## config.mk

```make
export PLATFORM = ihp-sg13g2
export DESIGN_NAME = bridge_gate_driver
export DESIGN_NICKNAME = d
export VERILOG_FILES = /design/src/rtl/bridge_gate_driver_pkg.sv /design/src/rtl/bridge_deadtime_leg.sv /design/src/rtl/bridge_gate_driver.sv
export SDC_FILE = /design/constraint.sdc
export NUM_CORES = 1
export LEC_CHECK = 0
export BUFFER_PORTS_ARGS = -buffer_cell sg13g2_buf_2
export CORE_MARGIN = 18
export CORE_UTILIZATION = 30
export CTS_CLUSTER_SIZE = 7
export DETAILED_ROUTE_END_ITERATION = 16
export GPL_TIMING_DRIVEN = 0
export PLACE_DENSITY_LB_ADDON = 0.12
export SLEW_MARGIN = 20
export SYNTH_ARGS = -nofsm -noshare
export SYNTH_HDL_FRONTEND = slang
export SYNTH_SLANG_ARGS = --single-unit
```

## constraint.sdc

```tcl
create_clock -name i_clock -period 1.2 [get_ports i_clock]
set_input_delay 0.18 -clock i_clock [delete_from_list [all_inputs] [get_ports i_clock]]
set_output_delay 0.18 -clock i_clock [all_outputs]
set_load 0.005 [all_outputs]
```

## src/rtl/bridge_gate_driver_pkg.sv

```systemverilog
// Shared types and constants for the full-bridge gate driver: FSM encoding,
// fault-cause codes and the leg-to-gate-pin mapping.
package bridge_gate_driver_pkg;

   typedef enum logic [1:0] {
      ST_IDLE  = 2'd0,
      ST_ARM   = 2'd1,
      ST_RUN   = 2'd2,
      ST_FAULT = 2'd3
   } state_e;

   localparam logic [1:0] FC_NONE = 2'b00;
   localparam logic [1:0] FC_EXT  = 2'b01;
   localparam logic [1:0] FC_FREQ = 2'b10;

   localparam int MIN_HALF_DEFAULT = 20;

   // Q1 = leg A, Q2 = leg B; diagonal switch pairs share a leg.
   function automatic logic [7:0] map_gates(input logic q1, input logic q2);
      return {q1, q2, q2, q1, q1, q2, q2, q1};
   endfunction

endpackage

```

## src/rtl/bridge_deadtime_leg.sv

```systemverilog
// One bridge leg: the gate follows its command only after the command has
// been high for at least deadtime_i cycles.
module bridge_deadtime_leg #(
   parameter int DT_WIDTH = 10
) (
   input  logic                clk_i,
   input  logic                rst_ni,
   input  logic                cmd_i,
   input  logic [DT_WIDTH-1:0] deadtime_i,
   output logic                gate_o
);

   logic [DT_WIDTH-1:0] cnt_q, cnt_d;
   logic                gate_q, gate_d;

   always_comb begin
      cnt_d = '0;
      if (cmd_i) begin
         cnt_d = (cnt_q == '1) ? cnt_q : cnt_q + 1'b1;
      end
      gate_d = cmd_i && (cnt_q >= deadtime_i);
   end

   always_ff @(posedge clk_i or negedge rst_ni) begin
      if (!rst_ni) begin
         cnt_q  <= '0;
         gate_q <= 1'b0;
      end else begin
         cnt_q  <= cnt_d;
         gate_q <= gate_d;
      end
   end

   assign gate_o = gate_q;

endmodule

```

## src/rtl/bridge_gate_driver.sv

```systemverilog
// Full-bridge output stage: dead-time gate generation, enable sequencing,
// latched fault trip and sigma period measurement.
module bridge_gate_driver
   import bridge_gate_driver_pkg::*;
#(
   parameter int DT_WIDTH     = 10,
   parameter int PERIOD_WIDTH = 16,
   parameter int MIN_HALF     = MIN_HALF_DEFAULT
) (
   input  logic                    i_clock,
   input  logic                    i_RESET,
   input  logic                    i_sigma,
   input  logic                    i_enable,
   input  logic                    i_fault,
   input  logic                    i_clear_fault,
   input  logic [DT_WIDTH-1:0]     i_deadtime,
   output logic [7:0]              o_Q,
   output logic                    o_running,
   output logic                    o_fault,
   output logic [1:0]              o_fault_cause,
   output logic [PERIOD_WIDTH-1:0] o_period,
   output logic                    o_period_valid
);

   localparam logic [PERIOD_WIDTH:0] MIN_HALF_W = (PERIOD_WIDTH+1)'(MIN_HALF);

   state_e                  state_q, state_d;
   logic                    sigma_r_q, sigma_rr_q;
   logic                    fault_q, fault_d;
   logic [1:0]              cause_q, cause_d;
   logic                    running_q;
   logic [PERIOD_WIDTH-1:0] half_q, half_d;
   logic [PERIOD_WIDTH-1:0] per_cnt_q, per_cnt_d;
   logic [PERIOD_WIDTH-1:0] period_q, period_d;
   logic                    period_vld_q;
   logic [7:0]              q_q, q_d;
   logic                    sig_edge, sig_rise, short_half;
   logic [PERIOD_WIDTH:0]   half_len;
   logic                    gate_a, gate_b;

   assign sig_edge   = sigma_r_q != sigma_rr_q;
   assign sig_rise   = sigma_r_q && !sigma_rr_q;
   // Counter holds cycles-since-edge minus one; compare the true half-period length.
   assign half_len   = {1'b0, half_q} + 1'b1;
   assign short_half = half_len < MIN_HALF_W;

   bridge_deadtime_leg #(.DT_WIDTH(DT_WIDTH)) u_leg_a (
      .clk_i      (i_clock),
      .rst_ni     (i_RESET),
      .cmd_i      (~sigma_r_q),
      .deadtime_i (i_deadtime),
      .gate_o     (gate_a)
   );

   bridge_deadtime_leg #(.DT_WIDTH(DT_WIDTH)) u_leg_b (
      .clk_i      (i_clock),
      .rst_ni     (i_RESET),
      .cmd_i      (sigma_r_q),
      .deadtime_i (i_deadtime),
      .gate_o     (gate_b)
   );

   always_comb begin
      state_d = state_q;
      fault_d = fault_q;
      cause_d = cause_q;
      unique case (state_q)
         ST_IDLE: begin
            if (i_fault) begin
               state_d = ST_FAULT;
               fault_d = 1'b1;
               cause_d = FC_EXT;
            end else if (i_enable) begin
               state_d = ST_ARM;
            end
         end
         ST_ARM: begin
            if (i_fault) begin
               state_d = ST_FAULT;
               fault_d = 1'b1;
               cause_d = FC_EXT;
            end else if (!i_enable) begin
               state_d = ST_IDLE;
            end else if (sig_edge) begin
               state_d = ST_RUN;
            end
         end
         ST_RUN: begin
            if (i_fault) begin
               state_d = ST_FAULT;
               fault_d = 1'b1;
               cause_d = FC_EXT;
            end else if (sig_edge && short_half) begin
               state_d = ST_FAULT;
               fault_d = 1'b1;
               cause_d = FC_FREQ;
            end else if (!i_enable) begin
               state_d = ST_IDLE;
            end
         end
         ST_FAULT: begin
            if (i_clear_fault && !i_fault && !i_enable) begin
               state_d = ST_IDLE;
               fault_d = 1'b0;
               cause_d = FC_NONE;
            end
         end
         default: state_d = ST_IDLE;
      endcase
   end

   always_comb begin
      half_d    = sig_edge ? '0 : ((half_q == '1) ? half_q : half_q + 1'b1);
      per_cnt_d = sig_rise ? '0 : ((per_cnt_q == '1) ? per_cnt_q : per_cnt_q + 1'b1);
      period_d  = (per_cnt_q == '1) ? per_cnt_q : per_cnt_q + 1'b1;
      // Gating on the registered state blanks the gates one edge after leaving RUN.
      q_d       = (state_q == ST_RUN) ? map_gates(gate_a, gate_b) : 8'h00;
   end

   always_ff @(posedge i_clock or negedge i_RESET) begin
      if (!i_RESET) begin
         state_q      <= ST_IDLE;
         sigma_r_q    <= 1'b0;
         sigma_rr_q   <= 1'b0;
         fault_q      <= 1'b0;
         cause_q      <= FC_NONE;
         running_q    <= 1'b0;
         half_q       <= '0;
         per_cnt_q    <= '0;
         period_q     <= '0;
         period_vld_q <= 1'b0;
         q_q          <= 8'h00;
      end else begin
         state_q      <= state_d;
         sigma_r_q    <= i_sigma;
         sigma_rr_q   <= sigma_r_q;
         fault_q      <= fault_d;
         cause_q      <= cause_d;
         running_q    <= (state_d == ST_RUN);
         half_q       <= half_d;
         per_cnt_q    <= per_cnt_d;
         period_vld_q <= sig_rise;
         q_q          <= q_d;
         if (sig_rise) begin
            period_q <= period_d;
         end
      end
   end

   assign o_Q            = q_q;
   assign o_running      = running_q;
   assign o_fault        = fault_q;
   assign o_fault_cause  = cause_q;
   assign o_period       = period_q;
   assign o_period_valid = period_vld_q;

endmodule

```

==> impl_metrics.ini, run 1 <==
[logic_synthesis]
synthTopCellsByArea = dfrbpq_1 (55%), a21oi_1 (4.8%), nor2_1 (4.6%)
yosysUniqueCellTypes = 27
seq_area_frac_synth_pct = 55.2
syn_area_sq_um = 7180
ys_ff_latch = 81
yosys_warnings = 1
synth_nets = 450
synth_top_cell_area_share_pct = 55.2
postSynthAreaPerCell_sq_um = 16.6
syn_inst = 434
yosysTopAreaCell = dfrbpq_1

[worst_setup_path]
critPathCaptureType = flip-flop
crit_type = reg2reg
cp_max_fo = 4
critical_path_arrival_ns = 1.44
crit_required_ns = 1.39
critPathLaunchType = flip-flop

[finish]
final_common_cell = dfrbpq_1
drive_gt1_share_pct = 20.2
final_area_sq_um = 9060
final_nets = 568
n_antenna_cell = 0
fill_cells = 1478
area_delta_synth_final_pct = 26.1
fin_cells = 565
layout_common_cells = dfrbpq_1 (73), buf_1 (54), buf_2 (53)

[place]
place_area_sq_um = 7760
dp_slack_ns = -0.300
dp_cells = 501
numPortBuffers = 44
place_congestion = 0.495
post-dp-hpwl_um = 9790

[cts]
clk_pin_slew_worst_paths_ns = 0.03
cts_max_path_buffers = 2
clk_latency_ns = 0.30
cts_max_level = 4
cts_tree = done
cts_buffers = 17
cts.sinks = 81
cts_root_buf = buf_8

[floorplanning]
core-area_sq_um = 23300
rows = 40
ioPinCount = 45
die_w_um = 191
dieArea_sq_um = 36400
start_util_pct = 30.8
taps = 0
dieHeight_um = 191

[detailed_routing]
routed_wl_um = 13400
via_per_inst = 5.74
drc_errors = 0
post_drt_wl_per_cell_um = 23.7
via_count = 3244
first_iter_violations = 149
final_antenna_net_count = 0
detail_route.first_pass.iterations = 4

[grt]
track_usage_pct = 5.20
grt_first_pass_wirelength_um = 21700
antenna_found_initial = 0
grt_start_max_net_pins = 17
grt_pass1_vias = 3487
grt_overflow = 0

[timing]
setup_viol_count_final = 10
max_freq_ghz = 0.799
finalHoldViolCount = 0
worst_clock_skew_ns = 0.00595
rsz0062_at_grt = true
max_slew_margin_pct = 89.9
drv_fanout = 1
worst_pin_slew_ns = 0.252
period_share_pct = 104
period_needed_ns = 1.25
drv_slew = 0
fin_ws_ns = -0.0519

[power_and_ir_drop]
total_power_uw = 7330
peakVddDrop_mv = 6.57
p_leak_uw = 0.939
p_per_area_nw_per_um2 = 809

[flow_run]
maxCapViolCount = 0

[run_status]
violations = fanout limit, setup timing
status = complete, but fails checks

[hold_path]
holdCritPathClass = in2reg
per-layer routing:
layer,up-vias,track usage (%),wire (um)
Metal1,1779,-,-
Metal2,1437,12.9,7460
Metal3,28,8.40,5870
Metal4,0,0,74
Metal5,-,0,0
worst paths after layout:
kind,start,end,slack [ns],depth (start not counted)
worst max-delay path,per_cnt_q[2]$_DFF_PN0_,o_period[10]$_DFFE_PN0P_,-0.05,8
worst min-delay path,i_fault,state_q[0]$_DFF_PN0_,0.11,2
worst max register to register,per_cnt_q[2]$_DFF_PN0_,o_period[10]$_DFFE_PN0P_,-0.05,8
worst min register to register,sigma_r_q$_DFF_PN0_,sigma_rr_q$_DFF_PN0_,0.22,0
max in group asynchronous,i_RESET,u_leg_a.gate_o$_DFF_PN0_,0.29,4
min in group asynchronous,i_RESET,u_leg_b.cnt_q[9]$_DFFE_PN0P_,0.33,2
report_power, final:
part,total [uW],switching (uW),internal (uW)
logic,472,256,216
registers,3920,61.5,3850
clock network,2940,909,2030
final cells by class:
cell class              instances  area, sq um  area share (%)
plain buffers                  15          129            1.42
clock buffers                  17          749            8.27
clock inverters                15         81.6           0.901
inverters                      29          158            1.74
multi-input cells             309         3070            33.9
flip-flops and latches         81         3980            44.0
repair buffers                 99          884            9.76
sequential cells by signal (all words and copies together), names as in the netlist:
signal / count
state_q: 2
o_Q: 2
sigma_r_q: 1
half_q: 16
o_period: 16
u_leg_b.gate_o: 1
sigma_rr_q: 1
u_leg_b.cnt_q: 10
u_leg_a.cnt_q: 10
o_running: 1
o_fault: 1
u_leg_a.gate_o: 1
o_period_valid: 1
o_fault_cause: 2
per_cnt_q: 16
critical path, stage by stage (launching register included):
cell and delay, ns:
dfrbpq_2 0.19, and4_2 0.20, nand4_1 0.09, buf_2 0.12, buf_8 0.08, nor3_2 0.11, xnor2_1 0.15, a21oi_2 0.10
a21o_1 0.11
Yosys cell counts:
cell type and instances:
o21ai_1 34, a21oi_1 38, nand3b_1 4, buf_2 3, buf_1 12, xor2_1 10
nand2b_1 13, nand3_1 16, and4_1 2, inv_1 29, a21o_1 4, or2_1 6
and4_2 1, nor3_1 14, nand4_1 9, mux2_1 6, nand2_1 39, xnor2_1 14
a21oi_2 1, nor2_1 46, dfrbpq_1 81, nor2b_1 21, a22oi_1 8, nor4_1 4
and2_1 15, a221oi_1 2, and3_1 2
through the flow:
stage,util (%),hold slack [ns],setup TNS [ns]
6_report,38.9,0.106,-0.233
5_1_grt,38.9,0.0895,-1.47
4_1_cts,38.2,0.0879,-0.0943
3_5_place_dp,33.3,0.195,-8.19
3_3_place_gp,32.6,0.193,-28.21
2_1_floorplan,-,0.192,0
logic make-up after synthesis:
| kind of cell | share of synthesized area (%) |
|---|---|
| xor gates and xnor gates | 4.85 |
| muxes | 1.52 |
| and+or+nand+nor | 23.0 |
| AOI/OAI and AO/OA | 11.6 |
| buffers and inverters | 3.79 |
| DFF | 55.2 |
repair_timing:
item / 4_1_cts / 5_1_grt
pin swaps: 10 / 18
setup buffers: 26 / 9
hold endpoints to repair: 1 / 0
setup endpoints to repair: 53 / 53
resized for setup: 21 / 30
hold buffers: 1 / 0
Note: power is estimated with default switching activity, not from simulation.
==> run 2: changes to the inputs <==
CORE_MARGIN = 20   (was 18)
==> run 2 against run 1 <==
Power grew 0.51%. Sequential power about the same. Largest cell class unchanged. Combinational power up 2%. Critical path type unchanged. Register-to-register slack is essentially flat. Utilization about the same. Worst hold slack better by 0.0045 ns. Critical path depth did not move. Maximum frequency is 0.15% higher. Global-route usage fell by 0.15 points. The run still ends with fanout limit, setup timing unresolved.
==> impl_metrics.ini, run 2 (synthesized netlist as in run 1, its figures left out) <==
[detailed_routing]
drt-metal2-wl_um = 7680
final_antenna_net_count = 0
routed_wl_um = 13900
via_count = 3322
first_iter_violations = 131
drc_errors = 0
via_per_inst = 5.80
dr_wl_metal3_um = 5970
post_drt_wl_per_cell_um = 24.2
metal4_length_um = 206
detail_route.first_pass.iterations = 4

[power_and_ir_drop]
p_per_area_nw_per_um2 = 811
total_power_uw = 7370
peakVddDrop_mv = 14.3
p_leak_uw = 0.937

[grt]
grt_first_pass_wirelength_um = 22000
track_usage_pct = 5.05
grt_overflow = 0
grt_pass1_vias = 3475
grt_start_max_net_pins = 17
antenna_found_initial = 0

[floorplanning]
core-area_sq_um = 23400
rows = 40
ioPinCount = 45
start_util_pct = 30.7
dieHeight_um = 195
dieArea_sq_um = 37900
taps = 0
die_w_um = 195

[timing]
worst_pin_slew_ns = 0.262
period_needed_ns = 1.25
worst_clock_skew_ns = 0.00594
max_slew_margin_pct = 89.5
drv_slew = 0
fin_ws_ns = -0.0500
rsz0062_at_grt = true
setup_viol_count_final = 22
max_freq_ghz = 0.800
drv_fanout = 1
period_share_pct = 104
finalHoldViolCount = 0

[finish]
area_delta_synth_final_pct = 26.4
final_common_cell = dfrbpq_1
fill_cells = 1503
layout_common_cells = dfrbpq_1 (73), buf_1 (61), buf_2 (56)
drive_gt1_share_pct = 19.7
final_util_pct = 38.9
final_nets = 576
n_antenna_cell = 0

[cts]
cts_tree = done
cts_buffers = 17
clk_pin_slew_worst_paths_ns = 0.03
cts.sinks = 81
cts_root_buf = buf_8
clk_latency_ns = 0.30
cts_max_level = 4
cts_max_path_buffers = 2

[worst_setup_path]
crit_type = reg2reg
ff2ff_setup_slack_ns = -0.05
crit_required_ns = 1.38
critical_path_arrival_ns = 1.43
rr_worst_depth = 8
cp_max_fo = 4
critPathLaunchType = flip-flop
critPathCaptureType = flip-flop

[run_status]
status = complete, but fails checks
violations = fanout limit, setup timing

[place]
place_congestion = 0.506
post-dp-hpwl_um = 9900
numPortBuffers = 44

[hold_path]
hold_depth = 2
holdCritPathClass = in2reg

[flow_run]
maxCapViolCount = 0
-- run 2: cell count changes in the layout (fill, tap and decap cells not counted), sizes merged --
| cell | before | now |
|---|---|---|
| buf | 130 | 138 |
-- run 2: final timing paths --
| check | start | end |
|---|---|---|
| worst max-delay path | per_cnt_q[0]$_DFF_PN0_ | o_period[10]$_DFFE_PN0P_ |
| min in group asynchronous | i_RESET | half_q[13]$_DFFE_PN0P_ |
| worst max register to register | per_cnt_q[0]$_DFF_PN0_ | o_period[10]$_DFFE_PN0P_ |
| worst min-delay path | i_fault | state_q[0]$_DFF_PN0_ |
| worst min register to register | sigma_r_q$_DFF_PN0_ | sigma_rr_q$_DFF_PN0_ |
| max in group asynchronous | i_RESET | o_period[0]$_DFFE_PN0P_ |
-- run 2: critical path, stage by stage, from the launching register on --
cell and delay, ns:
dfrbpq_2 0.19, and4_2 0.19, nand4_1 0.09, buf_2 0.12, buf_8 0.08, nor3_2 0.12, xnor2_1 0.15, a21oi_2 0.09
a21o_1 0.11
-- run 2: what timing repair did --
item,CTS,global route
pin swaps,14,18
resized for setup,19,29
setup buffers,31,9
setup endpoints to repair,52,55
endpoints found under the hold margin,1,0
hold buffers,1,0
-- run 2: metrics by stage --
| stage | hold WS (ns) | std cells | setup WS [ns] | setup TNS [ns] | area [sq um] |
|---|---|---|---|---|---|
| finish | 0.110 | 573 | -0.0500 | -0.477 | 9080 |
| floorplan | 0.192 | 434 | 0.00652 | 0 | 7200 |
| global placement | 0.198 | 478 | -0.320 | -29.17 | 7600 |
| detailed placement | 0.204 | 503 | -0.302 | -7.74 | 7780 |
| global route | 0.100 | 573 | -0.141 | -3.69 | 9080 |
| CTS | 0.0967 | 567 | -0.0433 | -0.125 | 8920 |
-- run 2: layout make-up --
| class | count | area, sq um | share of cell area, % |
|---|---|---|---|
| repair buffers | 107 | 924 | 10.2 |
| flip-flops and latches | 81 | 3980 | 43.8 |
| clock buffers | 17 | 749 | 8.25 |
| multi-input cells | 309 | 3060 | 33.7 |
| inverters | 29 | 158 | 1.74 |
| clock inverters | 15 | 81.6 | 0.899 |
| plain buffers | 15 | 129 | 1.42 |
-- run 2: power breakdown --
group	internal, uW	switching, uW
Sequential	3850	66.3
Combinational	222	261
Clock	2030	931
-- run 2: metal layers --
layer | vias to the layer above | GRT usage [%] | share of wire (%)
Metal1 | 1792 | - | -
Metal2 | 1502 | 12.8 | 55
Metal3 | 28 | 7.89 | 43
Metal4 | 0 | 0.0582 | 1.5
Metal5 | - | 0 | 0
==> run 3: changes to the inputs <==
SYNTH_HIERARCHICAL = 1   (was default)
==> run 3 against run 2 <==
The run ends with fanout limit unresolved. Critical path depth is 1 lower. Critical endpoint is now half_q[6]$_DFFE_PN0P_. Via count is 2.7% higher. Power is 1.5% higher. Non-clock buffer count is 16 lower. Combinational power is 6.4% higher. Area after synthesis is 3.0% higher. Largest power group unchanged. Maximum frequency is 7.5% higher. Global-route usage is 0.099 points higher. Synthesized cell count is 0.23% higher. Largest cell class unchanged.
==> impl_metrics.ini, run 3 <==
[logic_synthesis]
syn_inst = 435
yosys_warnings = 5
synth_nets = 451
synthTopCellsByArea = dfrbpq_1 (54%), a21oi_1 (4.7%), o21ai_1 (4.0%)
ys.flop_type = dfrbpq_1
synthMuxAreaShare_pct = 2.94
ys_ff_latch = 81
synth_common_cells = dfrbpq_1 (81), a21oi_1 (38), inv_1 (38), o21ai_1 (33), nor2_1 (31)
synth_most_common_cell = dfrbpq_1
synth_comb_area_leader = simple AND/OR/NAND/NOR gates
seq_area_frac_synth_pct = 53.6
synth_compound_area_share_pct = 12.6
syn_area_sq_um = 7400
post_synth_xor_area_fraction_pct = 3.34
yosysUniqueCellTypes = 30
synth_top_cell_area_share_pct = 53.6
yosysTopAreaCell = dfrbpq_1
yosys.area_share.simple_pct = 22.4
postSynthAreaPerCell_sq_um = 17.0

[timing]
max_freq_ghz = 0.860
worst_pin_slew_ns = 0.255
drv_slew = 0
setup_viol_count_final = 0
hold_ws_ns = 0.0758
period_needed_ns = 1.16
worst_clock_skew_ns = 0.00381
drv_fanout = 1
period_share_pct = 96.9
rsz0062_at_grt = true
max_slew_margin_pct = 89.8
finalHoldViolCount = 0

[finish]
area_delta_synth_final_pct = 24.2
final_area_sq_um = 9190
fin_cells = 556
final_common_cell = dfrbpq_1
final_util_pct = 38.8
drive_gt1_share_pct = 20.5
final_nets = 559
layout_common_cells = dfrbpq_1 (72), inv_1 (52), buf_2 (52)
n_antenna_cell = 0

[grt]
grt_pass1_vias = 3594
antenna_found_initial = 0
grt_start_max_net_pins = 17
grt_overflow = 0
track_usage_pct = 5.15
grt_first_pass_wirelength_um = 23000

[cts]
cts_buffers = 17
clk_latency_ns = 0.30
cts_max_path_buffers = 2
cts.sinks = 81
cts_max_level = 4
clk_pin_slew_worst_paths_ns = 0.03
cts_tree = done
cts_root_buf = buf_8

[worst_setup_path]
cp_max_fo = 8
ff2ff_setup_slack_ns = 0.04
critPathLaunchType = flip-flop
crit_required_ns = 1.37
critPathCaptureType = flip-flop
worstReg2RegEnd = half_q[6]$_DFFE_PN0P_
crit_type = reg2reg
rr_worst_depth = 7
critical_path_arrival_ns = 1.33
r2r-start = half_q[0]$_DFFE_PN0P_
crit_start = half_q[0]$_DFFE_PN0P_

[flow_run]
maxCapViolCount = 0

[hold_path]
min_to = o_running$_DFF_PN0_
holdCritPathClass = in2reg
hold_depth = 2
min_from = i_enable

[floorplanning]
ioPinCount = 45
die_w_um = 197
dieHeight_um = 197
taps = 0
start_util_pct = 31.3
dieArea_sq_um = 38800
rows = 40
core-area_sq_um = 23700

[power_and_ir_drop]
p_per_area_nw_per_um2 = 814
total_power_uw = 7480
p_leak_uw = 0.951
peakVddDrop_mv = 6.25

[place]
place_area_sq_um = 7960
numPortBuffers = 43
place_congestion = 0.502
post-dp-hpwl_um = 10400
dp_cells = 501

[detailed_routing]
routed_wl_um = 14300
post_drt_wl_per_cell_um = 25.8
first_iter_violations = 164
drc_errors = 0
detail_route.first_pass.iterations = 4
via_count = 3411
via_per_inst = 6.13
final_antenna_net_count = 0

[run_status]
status = complete, but fails checks
violations = fanout limit
run 3: cell count changes in the layout (fill, tap and decap cells not counted), sizes merged, moves of 8 or more:
cell | before | now
buf | 138 | 122
nor2 | 46 | 31
nor2b | 21 | 7
nand2 | 39 | 29
inv | 44 | 53
a221oi | 2 | 10
nand4 | 9 | 17
run 3: cells by family after synthesis:
kind of cell / Yosys count
and+or+nand+nor: 176
xor gates and xnor gates: 17
DFF: 81
muxes: 12
buffers and inverters: 55
AOI/OAI and AO/OA: 94
run 3: cell type report:
cell class	count	area (sq um)
Clock buffer	17	749
Inverter	38	212
Buffer	17	165
Timing Repair Buffer	89	815
Clock inverter	15	81.6
Sequential cell	81	3980
Fill cell	1509	14500
Multi-Input combinational cell	299	3180
run 3: worst max path at each step:
stage                                     endpoint  cells past startpoint  slack, ns
after floorplan             half_q[10]$_DFFE_PN0P_                      5       0.02
after detailed placement     half_q[6]$_DFFE_PN0P_                      6      -0.35
after global routing         half_q[8]$_DFFE_PN0P_                      7      -0.08
after global placement    o_period_valid$_DFF_PN0_                      1      -0.33
after CTS                    half_q[6]$_DFFE_PN0P_                      7      0.002
final                        half_q[6]$_DFFE_PN0P_                      7       0.04
run 3: layer usage:
metal,up-vias,GRT usage (%),wire length (um)
Metal1,1826,-,-
Metal2,1552,12.2,7670
Metal3,33,8.76,6600
Metal4,0,0,78
Metal5,-,0,0
run 3: through the flow:
step                setup TNS (ns)  setup slack [ns]
floorplan                        0            0.0168
global placement            -30.46            -0.326
detailed placement           -7.70            -0.354
CTS                              0           0.00171
global route                -0.613           -0.0803
finish                           0            0.0368
run 3: what timing repair did:
item                                    4_1_cts  5_1_grt
resized for setup                            10       33
setup buffers                                10       13
endpoints found under the setup margin       42       47
hold buffers                                  1        0
endpoints found under the hold margin         1        0
pin swaps                                     8       13
run 3: power breakdown:
part	switching [uW]	internal (uW)
Sequential	97.6	3900
Combinational	285	229
Clock	933	2030
Total	1320	6160
run 3: critical path, cell delays in order, from the launching register on:
cell	delay (ns)
dfrbpq_2	0.20
nand4_1	0.11
buf_2	0.11
nor4_2	0.15
nand4_1	0.18
buf_4	0.14
buf_16	0.08
a21oi_2	0.05
